[config.mk]
export PLATFORM = asap7
export DESIGN_NAME = uart_frame_parser
export DESIGN_NICKNAME = d
export VERILOG_FILES = /design/src/rtl/uart_pkg.sv /design/src/rtl/uart_frame_fifo.sv /design/src/rtl/uart_frame_parser.sv
export SDC_FILE = /design/constraint.sdc
export NUM_CORES = 1
export LEC_CHECK = 0
export ABC_AREA = 1
export BUFFER_PORTS_ARGS = -buffer_cell BUFx2_ASAP7_75t_R
export CAP_MARGIN = 5
export CELL_PAD_IN_SITES_DETAIL_PLACEMENT = 0
export CELL_PAD_IN_SITES_GLOBAL_PLACEMENT = 1
export CORE_MARGIN = 1
export CORE_UTILIZATION = 40
export CORNER = TC
export DETAILED_ROUTE_END_ITERATION = 8
export PLACE_DENSITY = 0.79
export SYNTH_ARGS = -nofsm -noshare
export SYNTH_HDL_FRONTEND = slang
export SYNTH_SLANG_ARGS = --single-unit
[constraint.sdc]
# times in ps, capacitances in fF
create_clock -name clk -period 470 [get_ports clk]
set_input_delay 47 -clock clk [delete_from_list [all_inputs] [get_ports clk]]
set_output_delay 47 -clock clk [all_outputs]
set_load 3 [all_outputs]
[src/rtl/uart_pkg.sv]
// ---------------------------------------------------------------------------
// uart_pkg
// Definitions shared by the UART receive-side framing stage.
//   BYTE_W          width of one received byte
//   SYNC_BYTE       start-of-frame marker hunted for between frames
//   parser_state_e  parser FSM encoding (HUNT / LEN / PAY / CHK)
//   FIFO_W          width of one payload buffer entry: {last, byte}
// No ports; imported by uart_frame_fifo and uart_frame_parser.
// ---------------------------------------------------------------------------
package uart_pkg;

    localparam int BYTE_W = 8;
    localparam int FIFO_W = BYTE_W + 1;

    localparam logic [BYTE_W-1:0] SYNC_BYTE = 8'hA5;

    typedef enum logic [1:0] {
        HUNT = 2'd0,
        LEN  = 2'd1,
        PAY  = 2'd2,
        CHK  = 2'd3
    } parser_state_e;

endpackage

[src/rtl/uart_frame_fifo.sv]
// ---------------------------------------------------------------------------
// uart_frame_fifo
// Payload buffer with speculative writes. Bytes are written as they arrive,
// but only become visible to the reader once the frame is committed; a bad
// frame is thrown away by rewinding the write pointer to the commit point.
// Includes the registered output stage that drives the valid/ready stream.
//
// Ports
//   clk          in   1       system clock
//   rst          in   1       synchronous active-high reset
//   wr_en_i      in   1       write wr_data_i at the write pointer
//   wr_data_i    in   9       {last, byte}
//   commit_i     in   1       make everything written so far visible
//   rewind_i     in   1       discard everything written since last commit
//   full_o       out  1       write pointer is DEPTH entries ahead of read
//   out_ready_i  in   1       consumer accepts the current output byte
//   out_data_o   out  8       output byte
//   out_last_o   out  1       output byte ends its frame
//   out_valid_o  out  1       output byte is valid
// ---------------------------------------------------------------------------
module uart_frame_fifo
    import uart_pkg::*;
#(
    parameter int DEPTH = 16
) (
    input  logic              clk,
    input  logic              rst,
    input  logic              wr_en_i,
    input  logic [FIFO_W-1:0] wr_data_i,
    input  logic              commit_i,
    input  logic              rewind_i,
    output logic              full_o,
    input  logic              out_ready_i,
    output logic [BYTE_W-1:0] out_data_o,
    output logic              out_last_o,
    output logic              out_valid_o
);

    localparam int AW = $clog2(DEPTH);
    localparam int PW = AW + 1;

    logic [FIFO_W-1:0] mem_q [DEPTH];

    logic [PW-1:0]     wr_ptr_q, wr_ptr_d;
    logic [PW-1:0]     commit_ptr_q, commit_ptr_d;
    logic [PW-1:0]     rd_ptr_q, rd_ptr_d;
    logic [FIFO_W-1:0] out_q, out_d;
    logic              out_valid_q, out_valid_d;
    logic              pop;

    // Full uses the read pointer before this cycle's pop, so a write is only
    // allowed when there is room regardless of what the consumer does.
    assign full_o = (wr_ptr_q - rd_ptr_q) == PW'(DEPTH);
    assign pop    = out_valid_q & out_ready_i;

    // The output register is a copy of the entry at the next read pointer.
    // Using the next-state commit pointer lets a commit show up on out_valid
    // one cycle after the checksum byte. The slot being written this cycle is
    // never a visible one, so reading the array here is always safe, and while
    // the consumer stalls the same slot is re-read, keeping the output stable.
    always_comb begin
        wr_ptr_d = wr_ptr_q;
        if (rewind_i) begin
            wr_ptr_d = commit_ptr_q;
        end else if (wr_en_i) begin
            wr_ptr_d = wr_ptr_q + PW'(1);
        end
        commit_ptr_d = commit_i ? wr_ptr_q : commit_ptr_q;
        rd_ptr_d     = rd_ptr_q + PW'(pop);
        out_valid_d  = (rd_ptr_d != commit_ptr_d);
        out_d        = out_valid_d ? mem_q[rd_ptr_d[AW-1:0]] : out_q;
    end

    always_ff @(posedge clk) begin
        if (wr_en_i && !rewind_i) begin
            mem_q[wr_ptr_q[AW-1:0]] <= wr_data_i;
        end
    end

    always_ff @(posedge clk) begin
        if (rst) begin
            wr_ptr_q     <= '0;
            commit_ptr_q <= '0;
            rd_ptr_q     <= '0;
            out_q        <= '0;
            out_valid_q  <= 1'b0;
        end else begin
            wr_ptr_q     <= wr_ptr_d;
            commit_ptr_q <= commit_ptr_d;
            rd_ptr_q     <= rd_ptr_d;
            out_q        <= out_d;
            out_valid_q  <= out_valid_d;
        end
    end

    assign out_data_o  = out_q[BYTE_W-1:0];
    assign out_last_o  = out_q[BYTE_W];
    assign out_valid_o = out_valid_q;

endmodule

[src/rtl/uart_frame_parser.sv]
// ---------------------------------------------------------------------------
// uart_frame_parser
// Receive-side framing stage behind the UART byte receiver. Detects one byte
// per rising edge of 'sample', hunts for SYNC (0xA5), checks LEN and the XOR
// checksum, buffers payload and releases only checksum-good frames on a
// valid/ready byte stream.
// Frame: SYNC, LEN (1..MAX_LEN), LEN payload bytes, CHK = LEN ^ payload.
//
// Optional feature: define UART_FRAME_TIMEOUT_EN to abandon a partial frame
// after TIMEOUT_CYCLES idle clocks (reported on err_len). Without it a
// partial frame waits indefinitely for its remaining bytes.
//
// Ports
//   clk        in   1  system clock
//   rst        in   1  synchronous active-high reset
//   din        in   8  received byte
//   sample     in   1  byte-valid level, may stay high for many cycles
//   out_data   out  8  payload byte
//   out_last   out  1  final payload byte of its frame
//   out_valid  out  1  out_data/out_last valid
//   out_ready  in   1  consumer accepts the byte
//   err_chk    out  1  pulse: checksum mismatch
//   err_len    out  1  pulse: illegal LEN (or idle timeout)
//   overflow   out  1  pulse: buffer full during payload, frame dropped
// ---------------------------------------------------------------------------
module uart_frame_parser
    import uart_pkg::*;
#(
    parameter int DEPTH          = 16,
    parameter int MAX_LEN        = 8,
    parameter int TIMEOUT_CYCLES = 2000
) (
    input  logic              clk,
    input  logic              rst,
    input  logic [BYTE_W-1:0] din,
    input  logic              sample,
    output logic [BYTE_W-1:0] out_data,
    output logic              out_last,
    output logic              out_valid,
    input  logic              out_ready,
    output logic              err_chk,
    output logic              err_len,
    output logic              overflow
);

    parser_state_e     state_q, state_d;
    logic              sample_q;
    logic [BYTE_W-1:0] cnt_q, cnt_d;
    logic [BYTE_W-1:0] chk_q, chk_d;
    logic              drop_q, drop_d;
    logic              err_chk_q, err_chk_d;
    logic              err_len_q, err_len_d;
    logic              overflow_q, overflow_d;

    logic              byte_evt;
    logic              timeout;
    logic              wr_en;
    logic              wr_last;
    logic              commit;
    logic              rewind;
    logic              fifo_full;

    // sample_q resets high so a sample level held across reset is not
    // mistaken for a fresh byte.
    assign byte_evt = sample & ~sample_q;

`ifdef UART_FRAME_TIMEOUT_EN
    localparam int TW = $clog2(TIMEOUT_CYCLES + 1);

    logic [TW-1:0] idle_q, idle_d;

    // Idle counter: cleared by every byte, only runs while inside a frame.
    always_comb begin
        idle_d = idle_q + TW'(1);
        if (byte_evt || state_q == HUNT) begin
            idle_d = '0;
        end
    end

    always_ff @(posedge clk) begin
        if (rst) begin
            idle_q <= '0;
        end else begin
            idle_q <= idle_d;
        end
    end

    assign timeout = (state_q != HUNT) && !byte_evt &&
                     (idle_q == TW'(TIMEOUT_CYCLES - 1));
`else
    assign timeout = 1'b0;
`endif

    // Frame FSM. Only byte events move it, except for the optional timeout.
    // Payload is written speculatively; the checksum byte decides whether it
    // is committed or rewound. Once an overflow sets drop, the rest of the
    // frame is swallowed and rewound without a checksum error.
    always_comb begin
        state_d    = state_q;
        cnt_d      = cnt_q;
        chk_d      = chk_q;
        drop_d     = drop_q;
        wr_en      = 1'b0;
        wr_last    = 1'b0;
        commit     = 1'b0;
        rewind     = 1'b0;
        err_chk_d  = 1'b0;
        err_len_d  = 1'b0;
        overflow_d = 1'b0;

        if (byte_evt) begin
            unique case (state_q)
                HUNT: begin
                    if (din == SYNC_BYTE) begin
                        state_d = LEN;
                    end
                end
                LEN: begin
                    if (din != '0 && din <= BYTE_W'(MAX_LEN)) begin
                        state_d = PAY;
                        cnt_d   = din;
                        chk_d   = din;
                        drop_d  = 1'b0;
                    end else begin
                        err_len_d = 1'b1;
                        state_d   = HUNT;
                    end
                end
                PAY: begin
                    chk_d   = chk_q ^ din;
                    wr_last = (cnt_q == BYTE_W'(1));
                    if (!drop_q) begin
                        if (fifo_full) begin
                            drop_d     = 1'b1;
                            overflow_d = 1'b1;
                        end else begin
                            wr_en = 1'b1;
                        end
                    end
                    cnt_d = cnt_q - BYTE_W'(1);
                    if (cnt_q == BYTE_W'(1)) begin
                        state_d = CHK;
                    end
                end
                CHK: begin
                    if (drop_q) begin
                        rewind = 1'b1;
                    end else if (din == chk_q) begin
                        commit = 1'b1;
                    end else begin
                        err_chk_d = 1'b1;
                        rewind    = 1'b1;
                    end
                    state_d = HUNT;
                end
                default: state_d = HUNT;
            endcase
        end else if (timeout) begin
            rewind    = 1'b1;
            err_len_d = 1'b1;
            state_d   = HUNT;
        end
    end

    always_ff @(posedge clk) begin
        if (rst) begin
            state_q    <= HUNT;
            sample_q   <= 1'b1;
            cnt_q      <= '0;
            chk_q      <= '0;
            drop_q     <= 1'b0;
            err_chk_q  <= 1'b0;
            err_len_q  <= 1'b0;
            overflow_q <= 1'b0;
        end else begin
            state_q    <= state_d;
            sample_q   <= sample;
            cnt_q      <= cnt_d;
            chk_q      <= chk_d;
            drop_q     <= drop_d;
            err_chk_q  <= err_chk_d;
            err_len_q  <= err_len_d;
            overflow_q <= overflow_d;
        end
    end

    assign err_chk  = err_chk_q;
    assign err_len  = err_len_q;
    assign overflow = overflow_q;

    uart_frame_fifo #(
        .DEPTH (DEPTH)
    ) u_fifo (
        .clk         (clk),
        .rst         (rst),
        .wr_en_i     (wr_en),
        .wr_data_i   ({wr_last, din}),
        .commit_i    (commit),
        .rewind_i    (rewind),
        .full_o      (fifo_full),
        .out_ready_i (out_ready),
        .out_data_o  (out_data),
        .out_last_o  (out_last),
        .out_valid_o (out_valid)
    );

endmodule

[asap7_excerpts/config.mk]
# Some lines of asap7/config.mk
# A value set with ?= is a default, which the design's own settings replace.
export DONT_USE_CELLS          = *x1p*_ASAP7* *xp*_ASAP7*
export DONT_USE_CELLS          += SDF* ICG*
export IO_PLACER_H             ?= M4
export IO_PLACER_V             ?= M5
export PLACE_DENSITY ?= 0.60
export MIN_ROUTING_LAYER       ?= M2
export MIN_CLK_ROUTING_LAYER   ?= M4
export MAX_ROUTING_LAYER       ?= M7
[asap7_excerpts/tech.lef]
# Some lines of asap7/lef/asap7_tech_1x_201209.lef
LAYER M2
  TYPE ROUTING ;
  DIRECTION HORIZONTAL ;
  WIDTH 0.018 ;
  PITCH 0.045 0.036 ;
END M2
LAYER M3
  TYPE ROUTING ;
  DIRECTION VERTICAL ;
  PITCH 0.036 ;
  WIDTH 0.018 ;
END M3
LAYER M4
  TYPE ROUTING ;
  DIRECTION HORIZONTAL ;
  PITCH 0.048 ;
  WIDTH 0.024 ;
END M4
LAYER M5
  TYPE ROUTING ;
  DIRECTION VERTICAL ;
  PITCH 0.048 ;
  WIDTH 0.024 ;
END M5
LAYER M6
  TYPE ROUTING ;
  DIRECTION HORIZONTAL ;
  PITCH 0.064 ;
  WIDTH 0.032 ;
END M6
LAYER M7
  TYPE ROUTING ;
  DIRECTION VERTICAL ;
  PITCH 0.064 ;
  WIDTH 0.032 ;
  TYPE ROUTING ;
  DIRECTION VERTICAL ;
END M7
# Some lines of asap7/lef/asap7sc7p5t_28_R_1x_220121a.lef
SITE asap7sc7p5t
  CLASS CORE ;
  SIZE 0.054 BY 0.270 ;
END asap7sc7p5t
[asap7_excerpts/setRC.tcl]
# Some lines of asap7/setRC.tcl
# kohm/um and fF/um, for estimates until the routed wires are extracted.
set_layer_rc -layer M2 -resistance 4.62311E-02 -capacitance 1.84542E-01
set_layer_rc -layer M3 -resistance 3.63251E-02 -capacitance 1.53955E-01
set_layer_rc -layer M4 -resistance 2.03083E-02 -capacitance 1.89434E-01
set_layer_rc -layer M5 -resistance 1.93005E-02 -capacitance 1.71593E-01
set_layer_rc -layer M6 -resistance 1.18619E-02 -capacitance 1.76146E-01
set_layer_rc -layer M7 -resistance 1.25311E-02 -capacitance 1.47030E-01
set_wire_rc -signal -resistance 3.23151E-02 -capacitance 1.73323E-01
set_wire_rc -clock -resistance 5.13971E-02 -capacitance 1.44549E-01
[asap7_excerpts/cells.lib]
/* An excerpt, not the whole library; the values are those that the flow read. Cells: for some kinds
   of gate, the type with the most instances after synthesis (run 1). It also covers part of the
   worst setup path after synthesis (run 1). Delay tables are given for some arcs of that path. All
   files have the units and conditions of the first. Everything else is left out. */
/* asap7/lib/NLDM/asap7sc7p5t_AO_RVT_TT_nldm_211120.lib.gz */
library (asap7sc7p5t_AO_RVT_TT_nldm_211120) {
  delay_model : table_lookup;
  capacitive_load_unit (1,ff);
  leakage_power_unit : "1pW";
  time_unit : "1ps";
  voltage_unit : "1V";
  nom_temperature : 25;
  nom_voltage : 0.7;
  operating_conditions (PVT_0P7V_25C) {
    process : 1;
    temperature : 25;
    voltage : 0.7;
  }
  lu_table_template (delay_template_7x7_x1) {
    variable_1 : input_net_transition;
    variable_2 : total_output_net_capacitance;
  }
  cell (AO21x1_ASAP7_75t_R) {
    area : 0.08748;
    leakage_power () {
      value : 121.333;
    }
    pin (Y) {
      direction : output;
      function : "(A1 * A2) + (B)";
      max_capacitance : 46.08;
    }
    pin (A1) {
      direction : input;
      capacitance : 0.556025;
      rise_capacitance : 0.556025;
      fall_capacitance : 0.547479;
    }
    pin (A2) {
      direction : input;
      capacitance : 0.57002;
      rise_capacitance : 0.57002;
      fall_capacitance : 0.56961;
    }
    pin (B) {
      direction : input;
      capacitance : 0.570737;
      rise_capacitance : 0.56451;
      fall_capacitance : 0.570737;
    }
  }
  cell (AOI21x1_ASAP7_75t_R) {
    area : 0.11664;
    pin (Y) {
      direction : output;
      function : "(!A1 * !B) + (!A2 * !B)";
      max_capacitance : 23.04;
      timing () {
        related_pin : "A2";
        timing_sense : negative_unate;
        timing_type : combinational;
        cell_rise (delay_template_7x7_x1) {
          index_1 ("5, 10, 20, 40, 80, 160, 320");
          index_2 ("0.36, 0.72, 1.44, 2.88, 5.76, 11.52, 23.04");
          values ( \
            "8.81627, 10.2534, 13.0825, 18.6841, 29.846, 52.1161, 96.6249", \
            "10.205, 11.6247, 14.4887, 20.0967, 31.2791, 53.5571, 98.0454", \
            "12.4691, 14.1163, 17.1697, 22.8172, 33.9947, 56.2696, 100.784", \
            "15.6743, 17.6764, 21.3561, 27.8388, 39.3208, 61.6117, 106.311", \
            "20.0445, 22.7222, 27.3163, 35.4464, 48.9634, 72.4076, 117.14", \
            "26.1347, 29.6034, 35.6474, 46.218, 63.007, 91.2883, 138.723", \
            "35.3782, 39.8761, 47.9934, 61.3944, 83.2175, 118.549, 175.997" \
          );
        }
      }
    }
    pin (A1) {
      direction : input;
      capacitance : 1.11252;
      rise_capacitance : 1.09883;
      fall_capacitance : 1.11252;
    }
    pin (A2) {
      direction : input;
      capacitance : 0.963289;
      rise_capacitance : 0.963289;
      fall_capacitance : 0.962465;
    }
    pin (B) {
      direction : input;
      capacitance : 1.13437;
      rise_capacitance : 1.13437;
      fall_capacitance : 1.1324;
    }
  }
}
/* asap7/lib/NLDM/asap7sc7p5t_INVBUF_RVT_TT_nldm_220122.lib.gz */
library (asap7sc7p5t_INVBUF_RVT_TT_nldm_211120) {
  lu_table_template (delay_template_7x7_x1) {
    variable_1 : input_net_transition;
    variable_2 : total_output_net_capacitance;
  }
  cell (INVx1_ASAP7_75t_R) {
    area : 0.04374;
    leakage_power () {
      value : 51.1588;
    }
    pin (Y) {
      direction : output;
      function : "!A";
      max_capacitance : 46.08;
      timing () {
        related_pin : "A";
        timing_sense : negative_unate;
        timing_type : combinational;
        cell_rise (delay_template_7x7_x1) {
          index_1 ("5, 10, 20, 40, 80, 160, 320");
          index_2 ("0.72, 1.44, 2.88, 5.76, 11.52, 23.04, 46.08");
          values ( \
            "6.90715, 9.84125, 15.5755, 26.9756, 49.6911, 95.0852, 185.841", \
            "8.69936, 11.6159, 17.3129, 28.738, 51.4415, 96.774, 187.526", \
            "11.5932, 15.2686, 21.1646, 32.4575, 55.0418, 100.506, 191.151", \
            "15.6899, 20.6986, 28.2361, 39.9619, 62.513, 107.798, 198.791", \
            "21.0838, 28.1233, 38.7407, 54.3196, 77.9532, 123.03, 213.516", \
            "28.5652, 38.3047, 53.061, 74.7708, 106.1, 154.007, 243.749", \
            "38.8422, 52.0426, 72.259, 102.852, 146.785, 210.057, 305.864" \
          );
        }
      }
    }
    pin (A) {
      direction : input;
      capacitance : 0.619928;
      rise_capacitance : 0.619928;
      fall_capacitance : 0.619647;
    }
  }
}
/* asap7/lib/NLDM/asap7sc7p5t_OA_RVT_TT_nldm_211120.lib.gz */
library (asap7sc7p5t_OA_RVT_TT_nldm_211120) {
  cell (OAI21x1_ASAP7_75t_R) {
    area : 0.11664;
    leakage_power () {
      value : 140.085;
    }
    pin (Y) {
      direction : output;
      function : "(!A1 * !A2) + (!B)";
      max_capacitance : 46.08;
    }
    pin (A1) {
      direction : input;
      capacitance : 1.1124;
      rise_capacitance : 1.1124;
      fall_capacitance : 1.09705;
    }
    pin (A2) {
      direction : input;
      capacitance : 0.952497;
      rise_capacitance : 0.952497;
      fall_capacitance : 0.952422;
    }
    pin (B) {
      direction : input;
      capacitance : 1.25069;
      rise_capacitance : 1.24855;
      fall_capacitance : 1.25069;
    }
  }
}
/* asap7/lib/NLDM/asap7sc7p5t_SEQ_RVT_TT_nldm_220123.lib */
library (asap7sc7p5t_SEQ_RVT_TT_nldm_220123) {
  cell (DFFHQNx1_ASAP7_75t_R) {
    area : 0.2916;
    leakage_power () {
      value : 229.737;
    }
    pin (QN) {
      direction : output;
      function : "IQN";
      max_capacitance : 46.08;
    }
    pin (CLK) {
      direction : input;
      capacitance : 0.474736;
      rise_capacitance : 0.474467;
      fall_capacitance : 0.474736;
    }
    pin (D) {
      direction : input;
      capacitance : 0.558822;
      rise_capacitance : 0.558822;
      fall_capacitance : 0.555706;
    }
    ff (IQN,IQNN) {
      clocked_on : "CLK";
      next_state : "!D";
    }
  }
}
/* asap7/lib/NLDM/asap7sc7p5t_SIMPLE_RVT_TT_nldm_211120.lib.gz */
library (asap7sc7p5t_SIMPLE_RVT_TT_nldm_211120) {
  lu_table_template (delay_template_7x7_x1) {
    variable_1 : input_net_transition;
    variable_2 : total_output_net_capacitance;
  }
  cell (NOR2x1_ASAP7_75t_R) {
    area : 0.08748;
    leakage_power () {
      value : 82.0628;
    }
    pin (Y) {
      direction : output;
      function : "(!A * !B)";
      max_capacitance : 46.08;
    }
    pin (A) {
      direction : input;
      capacitance : 1.00136;
      rise_capacitance : 0.963743;
      fall_capacitance : 1.00136;
    }
    pin (B) {
      direction : input;
      capacitance : 1.01718;
      rise_capacitance : 1.01718;
      fall_capacitance : 1.01471;
    }
  }
  cell (NOR2x2_ASAP7_75t_R) {
    area : 0.1458;
    pin (Y) {
      direction : output;
      function : "(!A * !B)";
      max_capacitance : 92.16;
      timing () {
        related_pin : "A";
        timing_sense : negative_unate;
        timing_type : combinational;
        cell_rise (delay_template_7x7_x1) {
          index_1 ("5, 10, 20, 40, 80, 160, 320");
          index_2 ("1.44, 2.88, 5.76, 11.52, 23.04, 46.08, 92.16");
          values ( \
            "9.42473, 12.3153, 18.0024, 29.2776, 51.7681, 96.7169, 186.599", \
            "10.9319, 13.8412, 19.5567, 30.8409, 53.3391, 98.3042, 188.183", \
            "13.3093, 16.5588, 22.3175, 33.6461, 56.1678, 101.148, 191.059", \
            "16.4824, 20.3832, 27.1956, 38.9716, 61.5099, 106.616, 196.553", \
            "20.5685, 25.7308, 34.2541, 48.2989, 72.3096, 117.356, 207.345", \
            "25.0246, 32.1889, 43.6669, 61.4673, 90.4907, 138.681, 228.939", \
            "29.5983, 39.4457, 55.1439, 79.2723, 115.73, 174.693, 270.315" \
          );
        }
      }
    }
    pin (A) {
      direction : input;
      capacitance : 1.93079;
      rise_capacitance : 1.86264;
      fall_capacitance : 1.93079;
    }
    pin (B) {
      direction : input;
      capacitance : 2.05083;
      rise_capacitance : 2.05083;
      fall_capacitance : 2.04352;
    }
  }
}
Cells and area after synthesis (run 1), for the excerpt's cell types
{ "synth_cell_usage": {"columns": ["cell", "n", "area_um2"], "rows": [
  ["NOR2x1", 198, 17.321],
  ["DFFHQNx1", 192, 55.987],
  ["AO21x1", 171, 14.959],
  ["OAI21x1", 76, 8.865],
  ["INVx1", 53, 2.318],
  ["AOI21x1", 46, 5.365],
  ["NOR2x2", 7, 1.021],
  ["types not in the excerpt (34)", 429, 44.804],
  ["all cells", 1172, 150.641]
]} }

Slew, load and delay along the worst setup path after synthesis (run 1)
OpenSTA, ideal clock, no wires.
{ "synth_path_start": {"path_kind": "flip-flop to flip-flop", "launch_clk_at_ps": 0.0} }
{ "synth_arcs": {"columns": ["cell", "pins", "edge_in_out", "in_slew_ps", "fanout", "load_fF", "arc_delay_ps", "out_arrival_ps"], "rows": [
  ["DFFHQNx1", "CLK -> QN", "rise -> fall", 0.0, 5, 3.74, 60.9, 60.9],
  ["INVx1", "A -> Y", "fall -> rise", 40.4, 3, 2.15, 24.5, 85.5],
  ["AND3x1", "C -> Y", "rise -> rise", 28.8, 1, 0.63, 26.8, 112.3],
  ["BUFx3", "A -> Y", "rise -> rise", 12.6, 9, 10.03, 30.4, 142.7],
  ["INVx3", "A -> Y", "rise -> fall", 33.3, 3, 3.44, 14.3, 157.0],
  ["BUFx6f", "A -> Y", "fall -> fall", 15.6, 10, 11.19, 25.5, 182.4],
  ["NOR3x1", "C -> Y", "fall -> rise", 17.4, 3, 2.92, 24.1, 206.5],
  ["NOR2x1", "B -> Y", "rise -> fall", 34.7, 2, 2.01, 20.8, 227.3],
  ["NAND2x1", "B -> Y", "fall -> rise", 25.2, 1, 0.99, 15.9, 243.2],
  ["NAND2x1", "A -> Y", "rise -> fall", 17.5, 1, 1.93, 14.1, 257.3],
  ["NOR2x2", "A -> Y", "fall -> rise", 20.0, 9, 10.87, 32.4, 289.7],
  ["NAND3x1", "C -> Y", "rise -> fall", 51.7, 1, 0.96, 16.0, 305.6],
  ["AOI21x1", "A2 -> Y", "fall -> rise", 20.9, 1, 0.56, 13.5, 319.2]
]} }
{ "synth_path_end": {"arrival_ps": 319.2, "t_required_ps": 448.5, "slack_ps": 129.3} }

==> flow_metrics.py, run 1 <==
metrics = {
    "drt": {
        "via_count": 9889,
        "wire_per_inst_um": 2.43,
        "ant_nets": 0,
        "wirelength_um": 3190,
        "vias_per_cell": 7.55,
        "drt-initial-drc-count": 280,
        "firstDrtPassIters": 4,
        "route.detailed.drc": 0,
    },
    "setup_path": {
        "cp-end-kind": "register",
        "critPathTopFamily": "simple AND/OR/NAND/NOR gates",
        "cp.arrival_ps": 457,
        "path_cells": "OR3x1 > NOR2x1 > NAND2x1 > XOR2x2 > INVx1 > OAI21x1 > NAND2x1 > NOR3x2 > NAND3x1 > AOI21x1",
        "path_depth": 10,
        "cp-start-kind": "register",
        "worst_path_max_delay_cell": "XOR2x2",
        "crit_end": "u_fifo.out_q[4]$_SDFFE_PP0P_",
        "crit_fanout": 18,
        "path_buf_inv": 1,
        "ff2ff_setup_slack_ps": 82,
        "setup.worst_path.start": "u_fifo.rd_ptr_q[0]$_SDFF_PP0_",
        "critical_path_class": "reg2reg",
        "r2r_end": "u_fifo.out_q[4]$_SDFFE_PP0P_",
        "critPathRequiredTime_ps": 539,
        "r2r-start": "u_fifo.rd_ptr_q[0]$_SDFF_PP0_",
        "cp_common_cell": "NAND2x1",
        "worstRegToRegCells": 10,
        "max_stage_delay_ps": 75,
    },
    "floorplanning": {
        "start_util_pct": 40.6,
        "num_io_pins": 25,
        "fp.dieH_um": 21.4,
        "fp-row-count": 71,
        "die_w_um": 21.4,
        "coreArea_sq_um": 371,
        "die-area_sq_um": 458,
    },
    "synthesis": {
        "synth_top_area_cell": "DFFHQNx1",
        "syn_inst": 1172,
        "netlist.area_leader.share_pct": 37.2,
        "synthArstFlopShare_pct": 0,
        "synth_seq_cells": 192,
        "syn_area_sq_um": 151,
        "avgSynthCellArea_sq_um": 0.129,
        "syn-num-nets": 1184,
        "ys_types": 41,
        "yosysWarnings": 1,
        "synthFlopType": "DFFHQNx1",
        "yosysSeqAreaShare_pct": 37.2,
        "synthTopCellsByArea": "DFFHQNx1 (37%), NOR2x1 (11%), AO21x1 (9.9%)",
    },
    "finish": {
        "multi_input_area_sq_um": 84.3,
        "drive_gt1_share_pct": 21.0,
        "syn_to_final_growth_pct": 5.05,
        "finalInstanceArea_sq_um": 158,
        "nNetsFinal": 1166,
        "diodes": 0,
        "n_fill_cell": 1784,
        "seq_area_sq_um": 56.0,
    },
    "grt": {
        "grt_pass1_vias": 8909,
        "grt_usage_pct": 8.54,
        "grt_max_degree": 75,
        "grt_pass1_wl_um": 4920,
        "overflow": 0,
    },
    "power_and_ir_drop": {
        "power.leakage_uw": 0.161,
        "p_comb_share_pct": 2.7,
        "internal_power_uw": 724,
        "p_sw_share_pct": 23.4,
        "seq_power_share_pct": 51.0,
        "power.clock.fraction_pct": 46.3,
        "p_sw_uw": 221,
        "ir_drop_uv": 2810,
        "power_density_nw_per_um2": 5970,
    },
    "flow_run": {
        "drv_cap": 0,
    },
    "placement": {
        "routabilityCongestion": 0.561,
        "dp_hpwl_um": 2020,
        "dpl-instance-area_sq_um": 151,
        "portBuffers": 24,
    },
    "run_status": {
        "status": "complete, no violations",
    },
    "sta": {
        "fmaxAchievable_mhz": 2580,
        "hold_violations": 0,
        "worstMarginPinSlew_ps": 150,
        "rsz0062_at_grt": "false",
        "relSlewSlack_pct": 53.0,
        "setup_viol": 0,
        "min_period_ps": 388,
        "fin_crit_sh_pct": 82.6,
        "fin_worst_skew_ps": 6.80,
        "report.final.slew_viol_count": 0,
        "setup_tns_ps": 0,
    },
    "clocking": {
        "cts_made_buffers": 17,
        "clk_pin_slew_ps": 22,
        "numClockSinks": 192,
        "cts_buffer_depth": 2,
        "cts_tree": "built",
        "clockRootBuffer": "BUFx4",
        "worstSkewPairLatency_ps": 88,
        "cts_resized": 0,
        "h-tree-depth": 4,
    },
    "min_path": {
        "hold_class": "in2reg",
    },
}
## cell usage after synthesis, types with 11 or more instances
master / number
NOR2x1: 198
DFFHQNx1: 192
AO21x1: 171
OAI21x1: 76
INVx1: 53
AND3x1: 51
BUFx2: 51
AND2x2: 48
NAND2x1: 48
AOI21x1: 46
OR3x1: 42
OA21x2: 40
BUFx3: 21
XOR2x2: 20
BUFx6f: 13
NAND3x1: 13
AND2x4: 12
OAI22x1: 11
## worst min-delay path by stage
| stage | slack (ps) | startpoint | to | depth (start not counted) |
|---|---|---|---|---|
| floorplan | 58 | sample | sample_q$_SDFF_PP1_ | 1 |
| global placement | 68 | cnt_q[7]$_SDFFE_PP0P_ | cnt_q[7]$_SDFFE_PP0P_ | 3 |
| finish | 7 | rst | cnt_q[7]$_SDFFE_PP0P_ | 2 |
| detailed placement | 68 | cnt_q[7]$_SDFFE_PP0P_ | cnt_q[7]$_SDFFE_PP0P_ | 3 |
| global route | 7 | rst | u_fifo.out_q[0]$_SDFFE_PP0P_ | 2 |
| CTS | 6 | rst | cnt_q[7]$_SDFFE_PP0P_ | 2 |
## stage by stage
step	total power, uW	worst slack, ps	utilization (%)	instances	hold slack, ps
after CTS	948	79.9	42.7	1309	5.85
after global routing	961	67.3	42.7	1309	7.19
final	945	82.0	42.7	1309	7.10
after floorplan	522	129	-	1172	57.7
after global placement	525	72.3	40.8	1275	68.2
after detailed placement	525	71.3	40.8	1275	68.4
## worst reg2reg max path: cells and delay by family (launching register included)
kind            cells  stage delay [ps]
flops               1               64
xor+xnor            1               76
buf+inv             1               38
simple gates        6              162
compound gates      2               33
## cells in the final DEF, fill, tap and decap left out, types with 4 or more instances in the layout
cell type / netlist / layout
DFFHQNx1: 192 / 192
OR3x1: 42 / 42
NOR2x2: 7 / 7
OAI21x1: 76 / 76
XOR2x2: 20 / 20
BUFx10: 0 / 16
BUFx6f: 13 / 5
AND2x2: 48 / 48
AND3x1: 51 / 51
NAND2x1: 48 / 48
BUFx3: 21 / 19
NOR2x1: 198 / 198
AOI21x1: 46 / 46
INVx1: 53 / 53
XNOR2x2: 8 / 8
NAND3x1: 13 / 13
AO21x1: 171 / 171
OA21x2: 40 / 40
AND4x1: 4 / 4
AND2x4: 12 / 12
OAI22x1: 11 / 11
BUFx2: 51 / 27
OA211x2: 8 / 8
NOR3x1: 8 / 8
## cells by family (layout without fill, tap and decap cells)
group	Yosys count	in the layout	share of synthesized area (%)
buffers and inverters	145	140	6.86
and+or+nand+nor	448	448	28.6
AOI/OAI and AO/OA	358	358	24.3
xor gates and xnor gates	29	29	3.10
DFF	192	192	37.2
## cell type report
class                           count  share of cell area [%]
Timing Repair Buffer               50                    2.71
Inverter                           58                    1.68
Clock inverter                     10                    1.26
Tap cell                          142                    2.62
Multi-Input combinational cell    835                    53.3
Sequential cell                   192                    35.4
Clock buffer                       22                    3.08
## registers in the layout (all words and copies together), names as in the netlist, 2 cells and up
signal,flops
u_fifo.out_q,9
state_q,2
chk_q,8
cnt_q,8
u_fifo.commit_ptr_q,5
u_fifo.mem_q,144
u_fifo.rd_ptr_q,5
u_fifo.wr_ptr_q,5
## repair_timing
action                                  4_1_cts  5_1_grt
hold buffers                                  2        0
setup buffers                                 0        0
hold endpoints to repair                      1        0
endpoints found under the setup margin        0        0
## per-layer routing
layer  vias to the layer above  wire [um]  global-route usage (%)
M1                        3863          -                       -
M5                           0         26                    1.13
M2                        5531       1460                    22.8
M7                           -          0                       0
M6                           0          0                       0
M3                         460       1450                    15.9
M4                          35        244                    1.76
## power groups by stage
stage | Sequential, uW | Combinational [uW] | Clock, uW
2_1_floorplan | 500 | 21.9 | 0
3_3_place_gp | 500 | 25.4 | 0
3_5_place_dp | 500 | 25.6 | 0
4_1_cts | 482 | 25.9 | 440
5_1_grt | 481 | 27.1 | 454
6_report | 481 | 25.6 | 438
(Power assumes the default switching activity.)
==> run 2, diff against run 1 <==
PLACE_DENSITY = 0.81   (was 0.79)
clock period = 340 ps   (was 470 ps; I/O delays follow)
==> run 2 against run 1 <==
The flow now finishes with violations (negative setup slack). Sequential power grew 38%. Via count grew 0.12%. Critical path type unchanged. Critical endpoint is now u_fifo.out_q[6]$_SDFFE_PP0P_. Largest power group unchanged. Sequential share of layout area shrank 1.7 points.
==> flow_metrics.py, run 2 (synthesis results as in run 1) <==
metrics = {
    "grt": {
        "grt_usage_pct": 7.92,
        "overflow": 0,
        "grt_max_degree": 37,
        "grt_pass1_vias": 8854,
        "grt_pass1_wl_um": 4630,
    },
    "setup_path": {
        "r2r_end": "u_fifo.out_q[6]$_SDFFE_PP0P_",
        "critPathRequiredTime_ps": 411,
        "crit_fanout": 36,
        "cp.arrival_ps": 412,
        "cp-end-kind": "register",
        "cp-start-kind": "register",
        "worstRegToRegCells": 10,
        "r2r-start": "u_fifo.out_valid_o$_SDFF_PP0_",
        "critical_path_class": "reg2reg",
        "ff2ff_setup_slack_ps": -1,
    },
    "clocking": {
        "cts_made_buffers": 17,
        "cts_buffer_depth": 2,
        "numClockSinks": 192,
        "clk_pin_slew_ps": 19,
        "clockRootBuffer": "BUFx4",
        "h-tree-depth": 4,
        "cts_tree": "built",
        "worstSkewPairLatency_ps": 90,
    },
    "floorplanning": {
        "die-area_sq_um": 458,
        "start_util_pct": 40.6,
        "coreArea_sq_um": 371,
        "die_w_um": 21.4,
        "fp.dieH_um": 21.4,
        "fp-row-count": 71,
        "num_io_pins": 25,
    },
    "drt": {
        "route.detailed.drc": 0,
        "vias_per_cell": 7.19,
        "ant_nets": 0,
        "wirelength_um": 2980,
        "m4_length_um": 200,
        "firstDrtPassIters": 3,
        "wire_per_inst_um": 2.16,
        "drt-initial-drc-count": 190,
        "highest_layer": "M5",
        "m3_wirelength_um": 1440,
        "via_count": 9901,
        "wl_m2_um": 1310,
    },
    "sta": {
        "rsz0062_at_grt": "true",
        "fin_ws_ps": -1.46,
        "hold_violations": 0,
        "setup_viol": 2,
        "min_period_ps": 341,
        "worstMarginPinSlew_ps": 112,
        "report.final.slew_viol_count": 0,
        "fmaxAchievable_mhz": 2930,
        "fin_worst_skew_ps": 9.53,
        "hold_slack_ps": 4.01,
        "relSlewSlack_pct": 64.9,
        "fin_crit_sh_pct": 100,
    },
    "finish": {
        "largest_reg_flops": 144,
        "diodes": 0,
        "nNetsFinal": 1234,
        "final_util_pct": 44.9,
        "drive_gt1_share_pct": 26.4,
        "stdcell_count": 1377,
        "final_common_cell": "NOR2x1",
        "syn_to_final_growth_pct": 10.5,
        "final_cell_mix": "NOR2x1 (197), DFFHQNx1 (192), AO21x1 (171)",
        "finalInstanceArea_sq_um": 166,
    },
    "placement": {
        "dpl-instance-area_sq_um": 157,
        "routabilityCongestion": 0.575,
        "dp_hpwl_um": 2040,
        "portBuffers": 24,
        "post-place-cells": 1326,
        "dp_slack_ps": -9.15,
    },
    "min_path": {
        "hold_class": "in2reg",
        "hold-path-cell-count": 3,
        "worst_hold_path.endpoint": "u_fifo.mem_q[9][0]$_DFFE_PP_",
        "worstHoldStart": "din[0]",
    },
    "run_status": {
        "violations": "negative setup slack",
        "status": "finished with violations",
    },
    "power_and_ir_drop": {
        "ir_drop_uv": 4200,
        "power_density_nw_per_um2": 7660,
        "power.leakage_uw": 0.178,
    },
    "flow_run": {
        "drv_cap": 0,
    },
}
[run 2: cell count changes in the layout (fill, tap and decap cells not counted), sizes merged]
cell	delta
BUF	+62
NOR3	+1
CKINVDC	+2
NAND3	+1
INV	+1
NOR2	+1
[run 2: timing repair]
action / in CTS / in global routing
resized for setup: 14 / 7
pin swaps: 12 / 18
endpoints found under the setup margin: 23 / 82
setup buffers: 3 / 6
hold buffers: 3 / 4
hold endpoints to repair: 20 / 7
gates cloned: 2 / 1
[run 2: report_power, final]
| part | internal [uW] | total [uW] | switching [uW] |
|---|---|---|---|
| registers | 665 | 665 | 0.242 |
| logic | 15.4 | 40.4 | 25.0 |
| clock network | 276 | 568 | 292 |
| total | 957 | 1270 | 317 |
[run 2: worst max path at each step]
stage               cells after the start                           from                            to  slack (ps)
detailed placement                     12          chk_q[3]$_SDFFE_PP0P_  u_fifo.out_q[4]$_SDFFE_PP0P_          -9
global placement                       12          chk_q[3]$_SDFFE_PP0P_  u_fifo.out_q[4]$_SDFFE_PP0P_          -2
floorplan                              12        state_q[1]$_SDFFE_PP0P_  u_fifo.out_q[0]$_SDFFE_PP0P_         0.2
CTS                                    12          chk_q[3]$_SDFFE_PP0P_  u_fifo.out_q[2]$_SDFFE_PP0P_          -2
finish                                 10  u_fifo.out_valid_o$_SDFF_PP0_  u_fifo.out_q[6]$_SDFFE_PP0P_          -1
global route                           12          chk_q[4]$_SDFFE_PP0P_  u_fifo.out_q[2]$_SDFFE_PP0P_         -13
[run 2: routing by layer]
layer / vias up / GRT usage [%]
M7: - / 0
M6: 0 / 0
M5: 0 / 1.26
M4: 26 / 1.71
M3: 363 / 15.5
M2: 5510 / 20.0
M1: 4002 / -
[run 2: metrics by stage]
step	TNS, ps	total power [uW]
finish	-1.62	1270
global route	-88.1	1300
CTS	-1.86	1280
detailed placement	-80.6	729
global placement	-19.1	729
floorplan	0	721
[run 2: area by class of cell]
type                       count  area [sq um]
fill                        1741           204
multi-input combinational    838          85.8
sequential                   192          56.0
timing repair buffer         115          11.1
tap                          142          4.14
clock buffer                  19          4.01
clock inverter                13          2.76
inverter                      58          2.68
[run 2: worst max-delay path, stage by stage (launching register included)]
cell      delay, ps
DFFHQNx1         60
INVx1            19
AO21x1           35
BUFx3            45
AND3x1           35
OR3x1            32
AOI21x1          16
OAI21x1          17
OAI21x1          19
OAI21x1          16
AOI21x1          12
==> run 3, diff against run 2 <==
==> constraint.sdc (replaced) <==
# times in ps, capacitances in fF
create_clock -name clk -period 340 [get_ports clk]
set_input_delay 34 -clock clk [delete_from_list [all_inputs] [get_ports clk]]
set_output_delay 34 -clock clk [all_outputs]
set_load 10 [all_outputs]
==> run 3 against run 2 <==
The run now ends clean. Flip-flop and latch count stayed put. First-iteration DRC count is 13% lower. Wire length is 0.50% higher. Final cell count is 1.2% lower. Global-route usage is 0.084 points higher. Count of clock-buffer cells in the layout is 2 lower. Power is 0.33% higher. Sequential power hardly changed. Register-to-register slack better by 4 ps. Largest power group unchanged.
==> flow_metrics.py, run 3 (synthesis results as in run 1) <==
metrics = {
    "run_status": {
        "status": "complete, no violations",
    },
    "min_path": {
        "hold-path-cell-count": 3,
        "worst_hold_path.endpoint": "u_fifo.out_q[8]$_SDFFE_PP0P_",
        "hold_class": "in2reg",
        "worstHoldStart": "rst",
    },
    "grt": {
        "grt_pass1_wl_um": 4700,
        "grt_max_degree": 38,
        "grt_pass1_vias": 8931,
        "overflow": 0,
        "grt_usage_pct": 8.00,
    },
    "power_and_ir_drop": {
        "ir_drop_uv": 4170,
        "power.leakage_uw": 0.174,
        "power_density_nw_per_um2": 7710,
    },
    "placement": {
        "routabilityCongestion": 0.577,
        "portBuffers": 24,
        "dp_hpwl_um": 2000,
    },
    "sta": {
        "worstMarginPinSlew_ps": 99.9,
        "relSlewSlack_pct": 68.8,
        "fin_crit_sh_pct": 99.3,
        "hold_violations": 0,
        "fin_worst_skew_ps": 6.45,
        "setup_tns_ps": 0,
        "rsz0062_at_grt": "true",
        "fmaxAchievable_mhz": 2960,
        "report.final.slew_viol_count": 0,
        "min_period_ps": 338,
        "setup_viol": 0,
    },
    "finish": {
        "largest_reg_flops": 144,
        "diodes": 0,
        "nNetsFinal": 1218,
        "final_cell_mix": "NOR2x1 (197), DFFHQNx1 (192), AO21x1 (171)",
        "final_util_pct": 44.7,
        "syn_to_final_growth_pct": 10.0,
        "final_common_cell": "NOR2x1",
        "drive_gt1_share_pct": 25.6,
    },
    "clocking": {
        "cts_tree": "built",
        "numClockSinks": 192,
        "worstSkewPairLatency_ps": 88,
        "cts_buffer_depth": 2,
        "cts_made_buffers": 17,
        "clk_pin_slew_ps": 20,
        "h-tree-depth": 4,
        "clockRootBuffer": "BUFx4",
    },
    "setup_path": {
        "worstRegToRegCells": 11,
        "critical_path_class": "reg2reg",
        "ff2ff_setup_slack_ps": 2,
        "r2r_end": "u_fifo.out_q[7]$_SDFFE_PP0P_",
        "cp-end-kind": "register",
        "critPathRequiredTime_ps": 418,
        "crit_fanout": 10,
        "r2r-start": "chk_q[3]$_SDFFE_PP0P_",
        "cp.arrival_ps": 415,
        "cp-start-kind": "register",
    },
    "drt": {
        "wirelength_um": 2990,
        "ant_nets": 0,
        "route.detailed.drc": 0,
        "via_count": 9939,
        "drt-initial-drc-count": 165,
        "firstDrtPassIters": 4,
        "wire_per_inst_um": 2.20,
        "vias_per_cell": 7.30,
    },
    "floorplanning": {
        "start_util_pct": 40.6,
        "coreArea_sq_um": 371,
        "die_w_um": 21.4,
        "fp-row-count": 71,
        "num_io_pins": 25,
        "fp.dieH_um": 21.4,
        "die-area_sq_um": 458,
    },
    "flow_run": {
        "drv_cap": 0,
    },
}
run 3: changes by cell type in the layout (fill, tap and decap cells not counted), sizes merged:
cell	delta
CKINVDC	+5
BUF	-18
INV	-3
run 3: timing repair:
action,4_1_cts,5_1_grt
endpoints found under the setup margin,10,18
setup buffers,4,5
pin swaps,19,28
endpoints found under the hold margin,13,8
hold buffers,4,3
resized for setup,13,5
cloned,3,0
run 3: power by group:
group	switching (uW)	internal, uW	leakage, uW
sequential	0.239	664	0.0409
combinational	24.7	14.7	0.124
clock	324	251	0.00820
total	349	929	0.174
run 3: area by class of cell:
cell class	count	area [sq um]
clock buffer	17	3.37
tap	142	4.14
timing repair buffer	99	9.32
inverter	58	2.74
sequential	192	56.0
fill	1765	205
clock inverter	15	4.48
multi-input combinational	838	85.7
run 3: critical path, cell delays in order (launching register included):
cell and delay (ps):
DFFHQNx1 66, XOR2x2 43, NAND2x2 17, NOR2x2 18
NAND3x2 33, BUFx3 27, NOR3x1 12, OAI21x1 21
NAND2x2 20, OR2x6 39, OAI21x1 18, AOI21x1 12
run 3: worst max-delay path by stage:
stage	cells after the start	startpoint	endpoint	slack [ps]
after floorplan	12	u_fifo.out_valid_o$_SDFF_PP0_	u_fifo.out_q[6]$_SDFFE_PP0P_	0.3
after detailed placement	12	chk_q[3]$_SDFFE_PP0P_	u_fifo.out_q[5]$_SDFFE_PP0P_	-5
after CTS	11	chk_q[5]$_SDFFE_PP0P_	u_fifo.out_q[0]$_SDFFE_PP0P_	0.8
final	11	chk_q[3]$_SDFFE_PP0P_	u_fifo.out_q[7]$_SDFFE_PP0P_	2
after global placement	12	chk_q[3]$_SDFFE_PP0P_	u_fifo.out_q[3]$_SDFFE_PP0P_	-0.4
after global routing	11	chk_q[3]$_SDFFE_PP0P_	u_fifo.out_q[8]$_SDFFE_PP0P_	-7
run 3: per-layer routing:
| metal | wire, um | vias to the layer above | track usage (%) |
|---|---|---|---|
| M6 | 0 | 0 | 0 |
| M3 | 1450 | 413 | 16.0 |
| M2 | 1320 | 5525 | 20.3 |
| M4 | 193 | 30 | 1.27 |
| M1 | - | 3971 | - |
| M7 | 0 | - | 0 |
| M5 | 33 | 0 | 1.23 |
run 3: stage by stage:
step / power (uW) / area [sq um] / hold slack (ps) / std cells / worst slack (ps)
CTS: 1280 / 165 / 0.256 / 1353 / 0.799
global route: 1300 / 166 / 2.85 / 1361 / -7.25
global placement: 729 / 155 / 62.2 / 1310 / -0.359
finish: 1280 / 166 / 4.94 / 1361 / 2.37
detailed placement: 729 / 155 / 62.8 / 1310 / -4.61
floorplan: 721 / 151 / 44.7 / 1172 / 0.268
